### src/rtl/layer_compositor.sv
// Priority/colour-key compositor for the VGA path: merges N_LAYERS sprite/maze layers
// into one registered 12-bit rgb stream, two cycles behind the timing inputs.
module layer_compositor #(
  parameter int          N_LAYERS  = 4,
  parameter logic [11:0] KEY_COLOR = 12'h000,
  parameter int          START_H   = 150,
  parameter int          END_H     = 630,
  parameter int          START_V   = 34,
  parameter int          END_V     = 514,
  parameter int          BLINK_BIT = 4,
  parameter int          FC_W      = 8,
  localparam int         HL_W      = (N_LAYERS > 1) ? $clog2(N_LAYERS) : 1
) (
  input  logic                   clk,
  input  logic                   rst,
  input  logic                   bright,
  input  logic [9:0]             hCount,
  input  logic [9:0]             vCount,
  input  logic [N_LAYERS-1:0]    layer_fill,
  input  logic [12*N_LAYERS-1:0] layer_color,
  input  logic                   en_wr,
  input  logic [N_LAYERS-1:0]    en_data,
  input  logic                   bg_wr,
  input  logic [11:0]            bg_data,
  input  logic [N_LAYERS-1:0]    blink_mask,
  output logic [11:0]            rgb,
  output logic [11:0]            background,
  output logic                   hit_valid,
  output logic [HL_W-1:0]        hit_layer,
  output logic [FC_W-1:0]        frame_count
);

  localparam logic [9:0] SH = START_H[9:0];
  localparam logic [9:0] EH = END_H[9:0];
  localparam logic [9:0] SV = START_V[9:0];
  localparam logic [9:0] EV = END_V[9:0];

  logic [N_LAYERS-1:0]    layer_en;
  logic                   origin_d;
  logic                   origin;
  logic                   new_frame;
  logic                   in_window;
  logic                   blink_off;
  logic [N_LAYERS-1:0]    vis;

  logic                   bright_d;
  logic                   in_window_d;
  logic [N_LAYERS-1:0]    vis_d;
  logic [12*N_LAYERS-1:0] color_d;

  logic                   win_any;
  logic [HL_W-1:0]        win_idx;
  logic [11:0]            win_color;

  assign origin    = (hCount == 10'd0) && (vCount == 10'd0);
  assign new_frame = origin && !origin_d;
  assign in_window = (hCount >= SH) && (hCount <= EH) && (vCount >= SV) && (vCount <= EV);
  // Blink phase is taken from the counter as the pixel enters stage 1.
  assign blink_off = frame_count[BLINK_BIT];

  always_comb begin
    vis = '0;
    for (int i = 0; i < N_LAYERS; i++) begin
      vis[i] = layer_fill[i] && layer_en[i]
               && (layer_color[12*i +: 12] != KEY_COLOR)
               && in_window
               && !(blink_mask[i] && blink_off);
    end
  end

  // Walk from lowest priority upward so the lowest visible index wins.
  always_comb begin
    win_any   = 1'b0;
    win_idx   = '0;
    win_color = '0;
    for (int i = N_LAYERS - 1; i >= 0; i--) begin
      if (vis_d[i]) begin
        win_any   = 1'b1;
        win_idx   = HL_W'(i);
        win_color = color_d[12*i +: 12];
      end
    end
  end

  always_ff @(posedge clk) begin
    if (!rst) begin
      layer_en    <= '1;
      background  <= 12'h000;
      origin_d    <= 1'b0;
      frame_count <= '0;
      bright_d    <= 1'b0;
      in_window_d <= 1'b0;
      vis_d       <= '0;
      color_d     <= '0;
      rgb         <= 12'h000;
      hit_valid   <= 1'b0;
      hit_layer   <= '0;
    end else begin
      if (en_wr) layer_en <= en_data;
      if (bg_wr) background <= bg_data;

      origin_d <= origin;
      if (new_frame) frame_count <= frame_count + FC_W'(1);

      bright_d    <= bright;
      in_window_d <= in_window;
      vis_d       <= vis;
      color_d     <= layer_color;

      if (!bright_d) begin
        rgb       <= 12'h000;
        hit_valid <= 1'b0;
      end else if (win_any) begin
        rgb       <= win_color;
        hit_valid <= 1'b1;
        hit_layer <= win_idx;
      end else begin
        // hit_layer intentionally keeps the last winner.
        rgb       <= background;
        hit_valid <= 1'b0;
      end
    end
  end

endmodule
### config.mk
export PLATFORM = ihp-sg13g2
export DESIGN_NAME = layer_compositor
export DESIGN_NICKNAME = d
export VERILOG_FILES = /design/src/rtl/layer_compositor.sv
export SDC_FILE = /design/constraint.sdc
export NUM_CORES = 1
export LEC_CHECK = 0
export BUFFER_PORTS_ARGS = -buffer_cell sg13g2_buf_2
export CAP_MARGIN = 20
export CELL_PAD_IN_SITES_DETAIL_PLACEMENT = 0
export CELL_PAD_IN_SITES_GLOBAL_PLACEMENT = 1
export CORE_MARGIN = 18
export CORE_UTILIZATION = 41
export DETAILED_ROUTE_END_ITERATION = 12
export PLACE_DENSITY = 0.77
export SETUP_SLACK_MARGIN = 0.4
export SLEW_MARGIN = 20
export SYNTH_ARGS = -nofsm -noshare
export SYNTH_HDL_FRONTEND = slang
export SYNTH_SLANG_ARGS = --single-unit
### constraint.sdc
create_clock -name clk -period 1.43 [get_ports clk]
set_input_delay 0 -clock clk [delete_from_list [all_inputs] [get_ports clk]]
set_output_delay 0 -clock clk [all_outputs]
set_load 0.03 [all_outputs]
### ihp-sg13g2_excerpts/config.mk
# From ihp-sg13g2/config.mk (excerpt)
# The design's config.mk overrides what is set with ?=.
export DONT_USE_CELLS += \
sg13g2_lgcp_1 \
sg13g2_sighold \
sg13g2_slgcp_1 \
sg13g2_dfrbp_2
export IO_PLACER_V ?= Metal2
export IO_PLACER_H ?= Metal3
export MIN_ROUTING_LAYER    ?= Metal2
export MAX_ROUTING_LAYER    ?= Metal5
### ihp-sg13g2_excerpts/tech.lef
# From ihp-sg13g2/lef/sg13g2_tech.lef (excerpt)
LAYER Metal2
  TYPE ROUTING ;
  DIRECTION VERTICAL ;
  PITCH 0.48 ;
  WIDTH 0.20 ;
END Metal2
LAYER Metal3
  TYPE ROUTING ;
  DIRECTION HORIZONTAL ;
  PITCH 0.42 ;
  WIDTH 0.20 ;
END Metal3
LAYER Metal4
  TYPE ROUTING ;
  DIRECTION VERTICAL ;
  PITCH 0.48 ;
  WIDTH 0.20 ;
END Metal4
LAYER Metal5
  TYPE ROUTING ;
  DIRECTION HORIZONTAL ;
  PITCH 0.42 ;
  WIDTH 0.20 ;
END Metal5
# From ihp-sg13g2/lef/sg13g2_stdcell.lef (excerpt)
SITE CoreSite
  CLASS CORE ;
  SIZE 0.48 BY 3.78 ;
END CoreSite
### ihp-sg13g2_excerpts/setRC.tcl
# From ihp-sg13g2/setRC.tcl (excerpt)
# kohm/um and pF/um, for estimates until the routed wires are extracted.
set_layer_rc -layer Metal2 -resistance 2.53519E-03 -capacitance 1.69121E-04
set_layer_rc -layer Metal3 -resistance 1.54329E-03 -capacitance 1.82832E-04
set_layer_rc -layer Metal4 -resistance 6.31424E-04 -capacitance 1.66454E-04
set_layer_rc -layer Metal5 -resistance 6.84051E-04 -capacitance 8.57431E-05
set_wire_rc -signal -resistance 2.07259E-03 -capacitance 1.73072E-04
set_wire_rc -clock -resistance 2.48603E-03 -capacitance 1.44812E-04
### ihp-sg13g2_excerpts/cells.lib
/* Parts of the Liberty data used for synthesis and timing (excerpt, values as in the source). It
   holds, for a selection of cell families, the type with the most total area after synthesis (run
   1). Some cells of the worst setup path after synthesis (run 1) are included. Some of that path's
   arcs have their delay table, with only the index points near the path's slews and loads. Of an
   arc's conditions, only those that set its delay on the path are kept. Further tables are
   examples, with their first few index points only. Other cells, attributes and tables are omitted.
   */
/* ihp-sg13g2/lib/sg13g2_stdcell_typ_1p20V_25C.lib */
library (sg13g2_stdcell_typ_1p20V_25C) {
  delay_model : table_lookup;
  capacitive_load_unit (1,pf);
  leakage_power_unit : "1pW";
  time_unit : "1ns";
  voltage_unit : "1V";
  nom_temperature : 25;
  nom_voltage : 1.2;
  operating_conditions (sg13g2_stdcell_typ_1p20V_25C) {
    process : 1;
    temperature : 25;
    voltage : 1.2;
  }
  power_lut_template (POWER_7x7ds1) {
    variable_1 : input_transition_time;
    variable_2 : total_output_net_capacitance;
  }
  lu_table_template (TIMING_DELAY_7x7ds1) {
    variable_1 : input_net_transition;
    variable_2 : total_output_net_capacitance;
  }
  power_lut_template (passive_POWER_7x1ds1) {
    variable_1 : input_transition_time;
  }
  cell (sg13g2_a21oi_1) {
    area : 9.072;
    cell_leakage_power : 114.477;
    pin (Y) {
      direction : "output";
      function : "!((A1*A2)+B1)";
      max_capacitance : 0.3;
    }
    pin (A1) {
      direction : "input";
      capacitance : 0.00301392;
      rise_capacitance : 0.00298592;
      fall_capacitance : 0.00304192;
    }
    pin (A2) {
      direction : "input";
      capacitance : 0.00304949;
      rise_capacitance : 0.00309582;
      fall_capacitance : 0.00300316;
    }
    pin (B1) {
      direction : "input";
      capacitance : 0.00287829;
      rise_capacitance : 0.0029488;
      fall_capacitance : 0.00280779;
    }
  }
  cell (sg13g2_and2_1) {
    area : 9.072;
    cell_leakage_power : 137.61;
    pin (X) {
      direction : "output";
      function : "(A*B)";
      max_capacitance : 0.3;
      internal_power () {
        related_pin : "B";
        rise_power (POWER_7x7ds1) {
          index_1 ("0.0186, 0.0966");
          index_2 ("0.001, 0.0234");
          values ( \
            "0.00794628, 0.00835555", \
            "0.00769558, 0.00806195" \
          );
        }
      }
    }
    pin (A) {
      direction : "input";
      capacitance : 0.00254256;
      rise_capacitance : 0.00254437;
      fall_capacitance : 0.00254074;
    }
    pin (B) {
      direction : "input";
      capacitance : 0.00253612;
      rise_capacitance : 0.0025895;
      fall_capacitance : 0.00248274;
    }
  }
  cell (sg13g2_dfrbpq_1) {
    area : 48.9888;
    cell_leakage_power : 510.516;
    pin (Q) {
      direction : "output";
      function : "IQ";
      max_capacitance : 0.3;
      timing () {
        related_pin : "CLK";
        timing_sense : non_unate;
        timing_type : rising_edge;
        cell_rise (TIMING_DELAY_7x7ds1) {
          index_1 ("0.0186, 0.0966, 0.174");
          index_2 ("0.0234, 0.039");
          values ( \
            "0.221556, 0.264872", \
            "0.259702, 0.303134", \
            "0.28525, 0.328671" \
          );
        }
      }
    }
    pin (CLK) {
      direction : "input";
      capacitance : 0.00276968;
      rise_capacitance : 0.00296935;
      fall_capacitance : 0.00253673;
      internal_power () {
        rise_power (passive_POWER_7x1ds1) {
          index_1 ("0.0186, 0.0966, 0.174");
          values ( \
            "0.0110468, 0.0106605, 0.0106869" \
          );
        }
      }
    }
    pin (D) {
      direction : "input";
      capacitance : 0.00141962;
      rise_capacitance : 0.00140953;
      fall_capacitance : 0.00142972;
    }
    pin (RESET_B) {
      direction : "input";
      capacitance : 0.00508666;
      rise_capacitance : 0.00509659;
      fall_capacitance : 0.00507838;
    }
    ff (IQ,IQN) {
      clear : "RESET_B'";
      clocked_on : "CLK";
      next_state : "D";
    }
  }
  cell (sg13g2_mux2_1) {
    area : 18.144;
    pin (X) {
      direction : "output";
      function : "(!S*A0)+(S*A1)";
      max_capacitance : 0.3;
      timing () {
        related_pin : "S";
        timing_sense : negative_unate;
        timing_type : combinational;
        when : "(A0 * !A1)";
        cell_fall (TIMING_DELAY_7x7ds1) {
          index_1 ("0.0966, 0.174");
          index_2 ("0.001, 0.0234, 0.039");
          values ( \
            "0.171992, 0.237997, 0.274246", \
            "0.193266, 0.259153, 0.295551" \
          );
        }
      }
    }
    pin (A0) {
      direction : "input";
      capacitance : 0.00278055;
      rise_capacitance : 0.00282301;
      fall_capacitance : 0.00273808;
    }
    pin (A1) {
      direction : "input";
      capacitance : 0.00288461;
      rise_capacitance : 0.0029269;
      fall_capacitance : 0.00284232;
    }
    pin (S) {
      direction : "input";
      capacitance : 0.00505031;
      rise_capacitance : 0.00509659;
      fall_capacitance : 0.00500403;
    }
  }
  cell (sg13g2_nand2_1) {
    area : 7.2576;
    cell_leakage_power : 81.2456;
    pin (Y) {
      direction : "output";
      function : "!(A*B)";
      max_capacitance : 0.3;
      timing () {
        related_pin : "A";
        timing_sense : negative_unate;
        timing_type : combinational;
        cell_fall (TIMING_DELAY_7x7ds1) {
          index_1 ("0.0966, 0.174");
          index_2 ("0.001, 0.0234, 0.039");
          values ( \
            "0.0529312, 0.165599, 0.230177", \
            "0.0657727, 0.201198, 0.27019" \
          );
        }
      }
    }
    pin (A) {
      direction : "input";
      capacitance : 0.00288593;
      rise_capacitance : 0.00292764;
      fall_capacitance : 0.00284422;
    }
    pin (B) {
      direction : "input";
      capacitance : 0.00297812;
      rise_capacitance : 0.00309603;
      fall_capacitance : 0.0028602;
    }
  }
  cell (sg13g2_nor2b_1) {
    area : 9.072;
    pin (Y) {
      direction : "output";
      function : "!(A+!B_N)";
      max_capacitance : 0.3;
      timing () {
        related_pin : "B_N";
        timing_sense : positive_unate;
        timing_type : combinational;
        cell_rise (TIMING_DELAY_7x7ds1) {
          index_1 ("0.0966, 0.174");
          index_2 ("0.001, 0.0234");
          values ( \
            "0.105429, 0.236985", \
            "0.126989, 0.258726" \
          );
        }
      }
    }
    pin (A) {
      direction : "input";
      capacitance : 0.00292348;
      rise_capacitance : 0.00299738;
      fall_capacitance : 0.00284958;
    }
    pin (B_N) {
      direction : "input";
      capacitance : 0.00226593;
      rise_capacitance : 0.00229613;
      fall_capacitance : 0.00223574;
    }
  }
  cell (sg13g2_nor4_1) {
    area : 10.8864;
    cell_leakage_power : 99.7618;
    pin (Y) {
      direction : "output";
      function : "!(A+B+C+D)";
      max_capacitance : 0.3;
      timing () {
        related_pin : "A";
        timing_sense : negative_unate;
        timing_type : combinational;
        cell_rise (TIMING_DELAY_7x7ds1) {
          index_1 ("0.0186, 0.0966, 0.174");
          index_2 ("0.001, 0.0234");
          values ( \
            "0.11587, 0.382602", \
            "0.141161, 0.408673", \
            "0.158012, 0.427982" \
          );
        }
      }
    }
    pin (A) {
      direction : "input";
      capacitance : 0.00298675;
      rise_capacitance : 0.0029524;
      fall_capacitance : 0.00302109;
    }
    pin (B) {
      direction : "input";
      capacitance : 0.003003;
      rise_capacitance : 0.00299387;
      fall_capacitance : 0.00301212;
    }
    pin (C) {
      direction : "input";
      capacitance : 0.00297233;
      rise_capacitance : 0.00298617;
      fall_capacitance : 0.00295848;
    }
    pin (D) {
      direction : "input";
      capacitance : 0.00283259;
      rise_capacitance : 0.00292446;
      fall_capacitance : 0.00274073;
    }
  }
}
== Use of the excerpt's cells after synthesis (run 1) ==
{| class="wikitable"
|+ Cells by type
! cell type !! count !! area (um^2)
|-
| dfrbpq_1 || 93 || 4,556.0
|-
| and2_1 || 59 || 535.2
|-
| a21oi_1 || 28 || 254.0
|-
| nor4_1 || 21 || 228.6
|-
| nand2_1 || 27 || 196.0
|-
| mux2_1 || 5 || 90.7
|-
| nor2b_1 || 4 || 36.3
|-
| types not in the excerpt (20) || 153 || 1,529.0
|-
| total || 390 || 7,425.8
|}

== Worst setup path after synthesis (run 1), arc by arc ==
OpenSTA, ideal clock, no wires.

* Path type: register -> register
* Launch clock arrival: 0.0000 ns

{| class="wikitable"
|+ Arc by arc
! cell type !! pins !! edges !! input slew (ns) !! load (pF) !! arc delay (ns) !! output arrival (ns)
|-
| dfrbpq_1 || CLK to Q || rise to rise || 0.0000 || 0.0378 || 0.2526 || 0.2526
|-
| nor2b_1 || B_N to Y || rise to rise || 0.1610 || 0.0179 || 0.2226 || 0.4751
|-
| nand2_1 || A to Y || rise to fall || 0.1640 || 0.0145 || 0.1439 || 0.6190
|-
| nor4_1 || A to Y || fall to rise || 0.1148 || 0.0051 || 0.1942 || 0.8132
|-
| mux2_1 || S to X || rise to fall || 0.1607 || 0.0014 || 0.1909 || 1.0040
|}

* Data arrival time: 1.0040 ns
* Data required time: 1.3081 ns
* Setup slack: 0.3041 ns

==> results.md, run 1 <==
- Total routing usage reported by global routing: 0.0830
- Layout area overhead: 53.1%
- Clock Tree Buf Depth: 2
- Type of the worst setup path: input pin to flop
- Clock tree root driver cell: sg13g2_buf_4
- Worst-margin pin slew: between 0.3 and 0.4 ns
- Via count of the routed design: 3,783
- Worst setup EP type: flop
- Maximum clock rate: roughly 1 GHz
- Worst VDD drop: 4.59 mV
- Worst hold margin: -0.0247 ns
- Pins over their fanout limit: 1
- Power after layout: between 0.005 and 0.006 W
- Clock sink count: 93
- Global-route wire length before repair: around 27 mm
- Sum Neg Setup Slack: 0 ns
- Maximum Capacitance Violations: 0
- Via-per-instance ratio: 5.08
- Cell accounting for the most synthesized area: sg13g2_dfrbpq_1
- Endpoint required time on the critical path: about 1.7 ns
- Remaining antenna violation count: 0
- Clock-pin slew reported for the worst setup and hold paths after clock tree synthesis: 0.03 ns
- Routability congestion estimate: 0.578
- Core outline area: between 15,000 and 20,000 um^2
- Detailed-route DRC error count: 0
- Failing checks: negative hold slack, max-fanout violations
- Antenna fix cells: 0
- Area of the multi-input gates: 2710 um^2
- Total detailed-routing wirelength: 17.4 mm
- Height of the chip: 171 um
- Post-Syn Instances: approximately 400
- Final slew viol count: 0
- Number of buffers added by the clock tree synthesis step: 17
- Count of inserted tapcells: 0
- Number of distinct library cell variants in the gate-level netlist after synthesis: 27
- Total of warnings raised by yosys: 1
- Count of pins on the block boundary: 132
- Share of the clock period used by the worst path after layout: 0.690
- Clock Latency Late Sink: 0.33 ns
- Count of endpoints failing setup in the final report: 0
- Final worst path period need: 0.986 ns
- Relative slew slack: 0.879
- Synthesis-stage register bit count: 93
- Result of the run: finished with violations
- Number of placement rows: 35
- HPWL after detailed placement: between 10 and 15 mm
- Chip Width: 171 um
- Leakage: 476 nW
- Critical path startpoint category: input pin
- Initial Utilization: 0.419
- Ratio of cells with drive above 1 in the final layout: 0.231
- Crit path DAT: 1.20 ns
- Number of detailed-route iterations in the first pass: 4
- Worst-path fanout max: 6
- Synth top area share: 0.614
- Die area: 29,100 um^2
- Combined flip-flop and latch cell area: 4560 um^2
- Final Hold Violating Endpoints: 1
- Layout fillers: 895
- Clock tree from TritonCTS: built
- Sequential share of the synthesized area: 0.614
- Mean instance size in the synthesized netlist: 19.0 um^2
- Synthesized cell area: 7430 um^2
- Maximum number of pins on one net before global-route repair: 17
- Largest cells by area after synthesis: sg13g2_dfrbpq_1 61%, sg13g2_and2_1 7.2%, sg13g2_a21oi_1 3.4%, sg13g2_nor4_1 3.1%, sg13g2_a221oi_1 2.9%
- Detailed Route Iter0 Violations: slightly below 200
- Pwr per Cell Area: 507 nW/um^2
- Final worst clock skew: 0.00272 ns
- Grt total ovfl: 0
- Most used flip-flop cell after synthesis: sg13g2_dfrbpq_1
- Buffers added on ports: 131
- Most frequently used cell type in the post-synthesis netlist: sg13g2_dfrbpq_1
- Via count of the first global-routing pass: 3,985
- Number of nets in the layout: around 830
- Setup repair after global routing missed its margin: false
- Average wire per standard cell: 23.4 um
- Htree depth: 4
- Number of antenna violations at the first check in global routing: 0
- Top post-synthesis cells by count: 93 x sg13g2_dfrbpq_1, 59 x sg13g2_and2_1, 28 x sg13g2_a21oi_1, 27 x sg13g2_nand2_1, 21 x sg13g2_nor4_1
- Worst min path class: input pin to flop
- Quantity of hold-fixing buffers added after cts: 87
==> cell type report <==
| class | count | share of cell area |
|---|---|---|
| flip-flops and latches | 93 | 0.401 |
| repair buffers | 252 | 0.254 |
| multi-input cells | 266 | 0.238 |
| tie cells | 93 | 0.0594 |
| clock buffers | 29 | 0.0421 |
| inverters | 8 | 0.00399 |
| clock inverters | 3 | 0.00144 |
==> power breakdown <==
| group | switching [W] | internal [W] |
|---|---|---|
| registers | 0.0000313 | 0.00362 |
| logic | 0.000226 | 0.000294 |
| clock network | 0.000646 | 0.000944 |
| total | 0.000904 | 0.00485 |
==> worst max-delay path, cell delays in order <==
cell                  delay [ns]
sg13g2_dlygate4sd3_1        0.36
sg13g2_buf_2                0.08
sg13g2_nor3_2               0.18
sg13g2_nand2_1              0.22
sg13g2_nor4_1               0.18
sg13g2_mux2_1               0.20
==> placed cells by master, fill, tap and decap left out, types with 2 or more instances in the layout <==
master,synthesis,layout
sg13g2_a221oi_1,15,15
sg13g2_dlygate4sd3_1,0,87
sg13g2_buf_2,2,140
sg13g2_nor2_1,18,18
sg13g2_nor3_1,8,8
sg13g2_inv_1,8,10
sg13g2_nor2b_1,4,2
sg13g2_a22oi_1,13,13
sg13g2_buf_8,0,16
sg13g2_buf_1,20,35
sg13g2_and2_1,59,59
sg13g2_dfrbpq_1,93,92
sg13g2_nand4_1,6,6
sg13g2_tiehi,1,93
sg13g2_mux2_1,5,5
sg13g2_nand2_1,27,26
sg13g2_and3_1,4,4
sg13g2_or4_1,4,4
sg13g2_nor2b_2,0,2
sg13g2_or3_1,13,13
sg13g2_a21oi_1,28,28
sg13g2_nor4_2,2,6
sg13g2_nor4_1,21,17
sg13g2_nand3_1,12,12
sg13g2_o21ai_1,6,6
sg13g2_buf_4,0,3
sg13g2_nand2b_1,17,17
==> registers in the layout (all words and copies together) (netlist names) <==
signal	cells
origin_d	1
rgb	12
background	12
bright_d	1
hit_layer	2
vis_d	4
color_d	48
layer_en	4
hit_valid	1
frame_count	8
==> layer usage <==
| layer | GRT usage | vias to the layer above | share of wire | wire length (um) |
|---|---|---|---|---|
| Metal5 | 0 | - | 0 | 0 |
| Metal4 | 0 | 0 | 0.024 | 418 |
| Metal3 | 0.127 | 51 | 0.43 | 7480 |
| Metal2 | 0.215 | 1671 | 0.55 | 9480 |
| Metal1 | - | 2061 | - | - |
==> repair_timing <==
| item | 4_1_cts | 5_1_grt |
|---|---|---|
| setup buffers | 0 | 4 |
| hold endpoints to repair | 73 | 1 |
| resized for setup | 6 | 12 |
| pin swaps | 0 | 3 |
| setup endpoints to repair | 13 | 20 |
==> stage by stage <==
step                setup slack, ns  utilization  hold slack (ns)  cell area [um^2]  instances
finish                        0.444        0.642          -0.0247             11400        744
global placement              0.361        0.527            0.158              9340        621
detailed placement            0.333        0.527            0.160              9340        621
CTS                           0.400        0.636          -0.0358             11300        740
floorplan                     0.416            -           0.0865              8100        482
global route                  0.401        0.642          -0.0345             11400        744
==> worst paths after layout <==
check | start | end | slack [ns] | cells past startpoint
worst max-delay path | vCount[2] | frame_count[4] | 0.44 | 6
worst min-delay path | vCount[3] | origin_d | -0.02 | 4
worst max register to register | frame_count[1] | frame_count[4] | 0.45 | 4
worst min register to register | hit_layer[0] | hit_layer[0] | 0.31 | 2
==> kinds of logic after synthesis <==
group                  share of synthesized area
AOI/OAI and AO/OA                         0.0916
buffers and inverters                     0.0279
DFF                                        0.614
muxes                                     0.0122
other                                   0.000977
and+or+nand+nor                            0.254
Note: power is estimated with default switching activity, not from simulation.
==> inputs of run 2 (changes only) <==
--- a/config.mk
+++ b/config.mk
@@ -10,9 +10,9 @@
 export CELL_PAD_IN_SITES_DETAIL_PLACEMENT = 0
 export CELL_PAD_IN_SITES_GLOBAL_PLACEMENT = 1
 export CORE_MARGIN = 18
-export CORE_UTILIZATION = 41
+export CORE_UTILIZATION = 37
 export DETAILED_ROUTE_END_ITERATION = 12
-export PLACE_DENSITY = 0.77
+export PLACE_DENSITY = 0.73
 export SETUP_SLACK_MARGIN = 0.4
 export SLEW_MARGIN = 20
 export SYNTH_ARGS = -nofsm -noshare
==> constraint.sdc (replaced) <==
create_clock -name clk -period 0.9 [get_ports clk]
set_input_delay 0 -clock clk [delete_from_list [all_inputs] [get_ports clk]]
set_output_delay 0 -clock clk [all_outputs]
set_load 0.03 [all_outputs]
==> run 2 against run 1 <==
The run ends with negative hold slack, max-fanout violations, negative setup slack unresolved. Sequential power up 60%. Count of clock-buffer cells in the layout unchanged. Global-route usage down 0.39 points. Die area up 8.5%. Sequential share of layout area down 3.9 points. Worst hold slack worse by 0.028 ns. Wire length up 4.6%. Non-clock buffer count up 36. Critical path type is now flop to flop. Largest power group unchanged. Highest routed layer is now Metal5.
==> results.md, run 2 (synthesis results as in run 1) <==
- Endpoint of the worst register-to-register path: frame_count[7]
- Maximum Capacitance Violations: 0
- Pwr per Cell Area: 850 nW/um^2
- Clock Tree Buf Depth: 2
- Worst reg2reg startpoint: frame_count[2]
- HPWL after detailed placement: 13.5 mm
- Number of buffers added by the clock tree synthesis step: 17
- Gate power share: 0.086
- Setup repair after global routing missed its margin: true
- Power spent charging and discharging nets: 0.00171 W
- Share of the clock period used by the worst path after layout: 1.01
- Final worst path period need: 0.908 ns
- Clock Latency Late Sink: 0.30 ns
- Largest stage delay on the critical path: 0.18 ns
- Cell count of the worst hold path: 4
- Via count of the routed design: 3,917
- Worst min path class: input pin to flop
- Clock tree root driver cell: sg13g2_buf_8
- Endpoint required time on the critical path: 1.08 ns
- Crit path DAT: 1.08 ns
- Count of inserted tapcells: 0
- Switching part of the total power: 0.158
- Result of the run: finished with violations
- Largest registers: color_d x48, background x12, rgb x12
- Via count of the first global-routing pass: 4,136
- Grt total ovfl: 0
- Remaining antenna violation count: 0
- Die area: 31,600 um^2
- Number of detailed-route iterations in the first pass: 4
- Routability congestion estimate: 0.562
- Failing checks: negative hold slack, max-fanout violations, negative setup slack
- Core outline area: around 20,000 um^2
- Worst hold margin: -0.0530 ns
- Quantity of hold-fixing buffers added after cts: 69
- Via-per-instance ratio: 5.02
- Height of the chip: 178 um
- Number of placement rows: 37
- Cell-by-cell trace of the critical path: and2_1 > nand2_2 > buf_1 > nor4_2 > mux2_1
- Count of endpoints failing setup in the final report: 2
- Worst hold endpoint: vis_d[3]
- Clock tree from TritonCTS: built
- Htree depth: 4
- Count of pins on the block boundary: 132
- Maximum clock rate: 1.10 GHz
- Total routing usage reported by global routing: 0.0791
- Most common cell after layout, fill and taps aside: sg13g2_buf_2
- Highest-count cells in the layout ignoring fill and taps: 106 x sg13g2_buf_2, 93 x sg13g2_tiehi, 70 x sg13g2_buf_1
- Clock-pin slew reported for the worst setup and hold paths after clock tree synthesis: around 0.03 ns
- Worst-path fanout max: 5
- Antenna fix cells: 0
- Depth of the worst register-to-register path: 5
- Pins over their fanout limit: 1
- Final worst slack: -0.00780 ns
- Leakage: 557 nW
- Average wire per standard cell: 23.3 um
- Slowest stage cell on the critical path: sg13g2_dfrbpq_2
- Initial Utilization: 0.376
- Pre-CTS WS: -0.165 ns
- Worst-margin pin slew: 0.259 ns
- Final slew viol count: 0
- Number of antenna violations at the first check in global routing: 0
- Category of cells accounting for the largest share of critical-path delay: simple AND/OR/NAND/NOR gates
- Final Hold Violating Endpoints: 6
- Global-route wire length before repair: 27.6 mm
- Power share of the clock group: 0.377
- Number of nets in the layout: 864
- Maximum number of pins on one net before global-route repair: 17
- Worst setup EP type: flop
- Detailed Route Iter0 Violations: 174
- Internal Dissipation: 0.00914 W
- Worst VDD drop: 17.3 mV
- Critical path startpoint category: flop
- Chip Width: between 150 and 200 um
- Number of flip-flops in the largest register: 48
- R2r setup slk: -0.008 ns
- Final worst clock skew: 0.0140 ns
- Worst Hold Launch: layer_fill[3]
- Detailed-route DRC error count: 0
- Relative slew slack: 0.897
- Clock sink count: 93
- Largest reg by FF count: color_d
- Buffers added on ports: approximately 130
- Total detailed-routing wirelength: between 15 and 20 mm
- Number of buffers and inverters on the critical path: 1
- Type of the worst setup path: flop to flop
- Layout area overhead: 72.0%
- Ratio of cells with drive above 1 in the final layout: 0.309
- Seq pwr share: 0.537
[run 2: changes by cell type in the layout (fill, tap and decap cells not counted), sizes merged]
| cell | delta |
|---|---|
| dlygate4sd3 | -19 |
| dlygate4sd2 | +1 |
| buf | +54 |
[run 2: area by class of cell]
| type | count | area, um^2 |
|---|---|---|
| Clock buffer | 29 | 836 |
| Clock inverter | 3 | 16.3 |
| Fill cell | 961 | 6970 |
| Inverter | 8 | 49.0 |
| Multi-Input combinational cell | 266 | 2820 |
| Sequential cell | 93 | 4620 |
| Tie cell | 93 | 675 |
| Timing Repair Buffer | 288 | 3760 |
[run 2: metrics by stage]
stage | power, W | instances | utilization | TNS, ns | cell area (um^2)
floorplan | 0.00616 | 482 | - | -0.254 | 8300
global placement | 0.00647 | 654 | 0.492 | -0.477 | 9720
detailed placement | 0.00648 | 654 | 0.492 | -0.857 | 9720
CTS | 0.0109 | 772 | 0.631 | 0 | 12500
global route | 0.0112 | 780 | 0.647 | -0.461 | 12800
finish | 0.0109 | 780 | 0.647 | -0.00941 | 12800
[run 2: routing by layer]
| metal | routed length, um | GRT usage |
|---|---|---|
| Metal2 | 10100 | 0.205 |
| Metal3 | 7820 | 0.121 |
| Metal4 | 247 | 0 |
| Metal5 | 2 | 0 |
[run 2: what timing repair did]
item,in CTS,in global routing
setup endpoints to repair,62,72
pin swaps,18,28
setup buffers,17,8
gates cloned,0,0
hold endpoints to repair,71,5
gates resized for setup,97,39
[run 2: how the worst max path moves through the flow]
stage	slack, ns	start	cells past startpoint	end
after floorplan	-0.07	frame_count[0]	4	frame_count[5]
after global placement	-0.10	hCount[8]	6	frame_count[7]
after detailed placement	-0.17	hCount[8]	6	frame_count[4]
after CTS	0.0007	frame_count[0]	4	frame_count[4]
after global routing	-0.06	frame_count[2]	4	frame_count[4]
final	-0.008	frame_count[2]	5	frame_count[7]
[run 2: tightest hold or removal path: stages]
cell and delay [ns]:
sg13g2_buf_2 0.06, sg13g2_nand3_1 0.05, sg13g2_nor3_2 0.03, sg13g2_and2_1 0.07
[run 2: power by group through the flow]
stage / Sequential, W / Combinational (W) / Clock, W
after floorplan: 0.00589 / 0.000275 / 0
after global placement: 0.00587 / 0.000600 / 0
after detailed placement: 0.00587 / 0.000610 / 0
after CTS: 0.00583 / 0.000871 / 0.00417
after global routing: 0.00584 / 0.00101 / 0.00433
final: 0.00583 / 0.000930 / 0.00409
==> inputs of run 3 (changes only) <==
--- a/config.mk
+++ b/config.mk
@@ -10,9 +10,9 @@
 export CELL_PAD_IN_SITES_DETAIL_PLACEMENT = 0
 export CELL_PAD_IN_SITES_GLOBAL_PLACEMENT = 1
 export CORE_MARGIN = 18
-export CORE_UTILIZATION = 37
+export CORE_UTILIZATION = 45
 export DETAILED_ROUTE_END_ITERATION = 12
-export PLACE_DENSITY = 0.73
+export PLACE_DENSITY = 0.84
 export SETUP_SLACK_MARGIN = 0.4
 export SLEW_MARGIN = 20
 export SYNTH_ARGS = -nofsm -noshare
==> constraint.sdc (replaced) <==
create_clock -name clk -period 1.2 [get_ports clk]
set_input_delay 0 -clock clk [delete_from_list [all_inputs] [get_ports clk]]
set_output_delay 0 -clock clk [all_outputs]
set_load 0.03 [all_outputs]
==> run 3 against run 2 <==
The flow finishes with violations (max-fanout violations). Sequential cell count unchanged. Register-to-register slack better by 0.25 ns. Wire length up 2.7%. Maximum frequency down 5.4%. First-iteration DRC count up 21%. Non-clock buffer count down 19. Final cell count down 2.4%. Clock power down 53%. Clock skew down 0.011 ns. Via count up 0.26%. Combinational power down 27%. Worst setup slack better by 0.25 ns. Critical path type unchanged.
==> results.md, run 3 (synthesis results as in run 1) <==
- Htree depth: 4
- Clock tree root driver cell: sg13g2_buf_4
- Final Hold Violating Endpoints: 0
- Clock Tree Buf Depth: 2
- Type of the worst setup path: flop to flop
- Detailed Route Iter0 Violations: 211
- Setup repair after global routing missed its margin: true
- Clock tree from TritonCTS: built
- Pre-CTS WS: 0.137 ns
- Final worst slack: around 0.24 ns
- Clock Latency Late Sink: 0.33 ns
- Count of inserted tapcells: 0
- Die area: between 20,000 and 30,000 um^2
- Number of nets in the layout: 845
- Result of the run: finished with violations
- Height of the chip: 164 um
- Leakage: ~360 nW
- Remaining antenna violation count: 0
- Buffers added on ports: about 130
- Pwr per Cell Area: between 500 and 600 nW/um^2
- Failing checks: max-fanout violations
- Number of buffers added by the clock tree synthesis step: 17
- Clock sink count: slightly above 90
- Count of endpoints failing setup in the final report: 0
- Layout fillers: 700
- Via-per-instance ratio: 5.16
- Global-route wire length before repair: between 20 and 30 mm
- Number of placement rows: 33
- Largest reg by FF count: color_d
- Worst-margin pin slew: 0.352 ns
- Clock-pin slew reported for the worst setup and hold paths after clock tree synthesis: 0.04 ns
- Worst min path class: input pin to flop
- Antenna fix cells: 0
- Core outline area: 16,000 um^2
- Relative slew slack: 0.859
- Ratio of cells with drive above 1 in the final layout: 0.265
- Number of flip-flops in the largest register: between 40 and 50
- Maximum Capacitance Violations: 0
- Chip Width: 164 um
- Total routing usage reported by global routing: 0.0952
- Largest registers: color_d x48, background x12, rgb x12
- Worst VDD drop: 5.98 mV
- Highest-count cells in the layout ignoring fill and taps: 140 x sg13g2_buf_2, 93 x sg13g2_tiehi, 89 x sg13g2_dlygate4sd3_1
- Maximum number of pins on one net before global-route repair: 17
- Crit path DAT: 1.16 ns
- Grt total ovfl: 0
- Share of the clock period used by the worst path after layout: 0.800
- Total detailed-routing wirelength: 18.7 mm
- Via count of the routed design: 3,927
- Via count of the first global-routing pass: 4,097
- Pins over their fanout limit: 1
- Maximum clock rate: 1.04 GHz
- Worst setup EP type: flop
- Number of antenna violations at the first check in global routing: 0
- Critical path startpoint category: flop
- Average wire per standard cell: 24.5 um
- Final worst clock skew: approximately 0.0026 ns
- Sum Neg Setup Slack: 0 ns
- Number of detailed-route iterations in the first pass: 5
- Final slew viol count: 0
- Layout area overhead: 58.8%
- Most common cell after layout, fill and taps aside: sg13g2_buf_2
- Count of pins on the block boundary: 132
- Final worst path period need: 0.960 ns
- Routability congestion estimate: ~0.55
- Worst-path fanout max: 7
- Initial Utilization: 0.465
- Detailed-route DRC error count: 0
- HPWL after detailed placement: ~13 mm
- Endpoint required time on the critical path: 1.40 ns
## run 3: cell count changes in the layout (fill, tap and decap cells not counted), moves of 3 or more
cell / before / now
sg13g2_buf_2: 106 / 140
sg13g2_buf_1: 70 / 38
sg13g2_dfrbpq_1: 60 / 84
sg13g2_dfrbpq_2: 33 / 9
sg13g2_dlygate4sd3_1: 68 / 89
sg13g2_buf_8: 48 / 28
sg13g2_buf_16: 17 / 0
sg13g2_a21oi_1: 20 / 25
sg13g2_a21oi_2: 8 / 3
sg13g2_buf_4: 7 / 3
sg13g2_nor3_1: 3 / 6
sg13g2_nor3_2: 6 / 3
## run 3: routing by layer
| layer | GRT usage | routed length, um | vias up |
|---|---|---|---|
| Metal5 | 0 | 31 | - |
| Metal4 | 0.00136 | 466 | 7 |
| Metal3 | 0.136 | 7630 | 94 |
| Metal2 | 0.258 | 10500 | 1720 |
| Metal1 | - | - | 2106 |
## run 3: power breakdown
group          internal [W]  switching (W)  total [W]
combinational      0.000396       0.000285   0.000681
sequential          0.00431      0.0000433    0.00436
clock               0.00112       0.000786    0.00191
total               0.00583        0.00111    0.00695
## run 3: critical path, cell delays in order (launching register included)
cell and delay (ns):
sg13g2_dfrbpq_2 0.19, sg13g2_buf_2 0.08, sg13g2_nor4_2 0.18, sg13g2_buf_8 0.13
sg13g2_buf_8 0.07, sg13g2_a22oi_1 0.07, sg13g2_a21oi_1 0.10
## run 3: worst paths after layout
kind | startpoint | endpoint | slack (ns) | cells past startpoint
min reg2reg | layer_en[3] | layer_en[3] | 0.32 | 2
max | vis_d[2] | rgb[6] | 0.24 | 6
min | rst | layer_en[0] | 0.004 | 3
max reg2reg | vis_d[2] | rgb[6] | 0.24 | 6
## run 3: final cells by class
class	instances	area [um^2]	area share
clock buffers	29	479	0.0406
clock inverters	3	16.3	0.00138
inverters	8	43.5	0.00369
multi-input cells	266	2780	0.236
flip-flops and latches	93	4570	0.388
tie cells	93	675	0.0572
repair buffers	269	3220	0.273
## run 3: what timing repair did
| action | in CTS | in global routing |
|---|---|---|
| pin swaps | 20 | 16 |
| endpoints found under the hold margin | 73 | 0 |
| resized for setup | 28 | 23 |
| setup buffers | 12 | 3 |
| hold buffers | 89 | 0 |
| endpoints found under the setup margin | 24 | 33 |
## run 3: per-stage QoR
| step | cells | area, um^2 | utilization | hold WS, ns | total power [W] |
|---|---|---|---|---|---|
| 6_report | 761 | 11800 | 0.738 | 0.00357 | 0.00695 |
| 5_1_grt | 761 | 11800 | 0.738 | 0.00378 | 0.00717 |
| 3_5_place_dp | 625 | 9400 | 0.588 | 0.158 | 0.00483 |
| 3_3_place_gp | 625 | 9400 | 0.588 | 0.158 | 0.00482 |
| 4_1_cts | 758 | 11600 | 0.726 | 0.00329 | 0.00694 |
| 2_1_floorplan | 482 | 8160 | - | 0.0865 | 0.00460 |
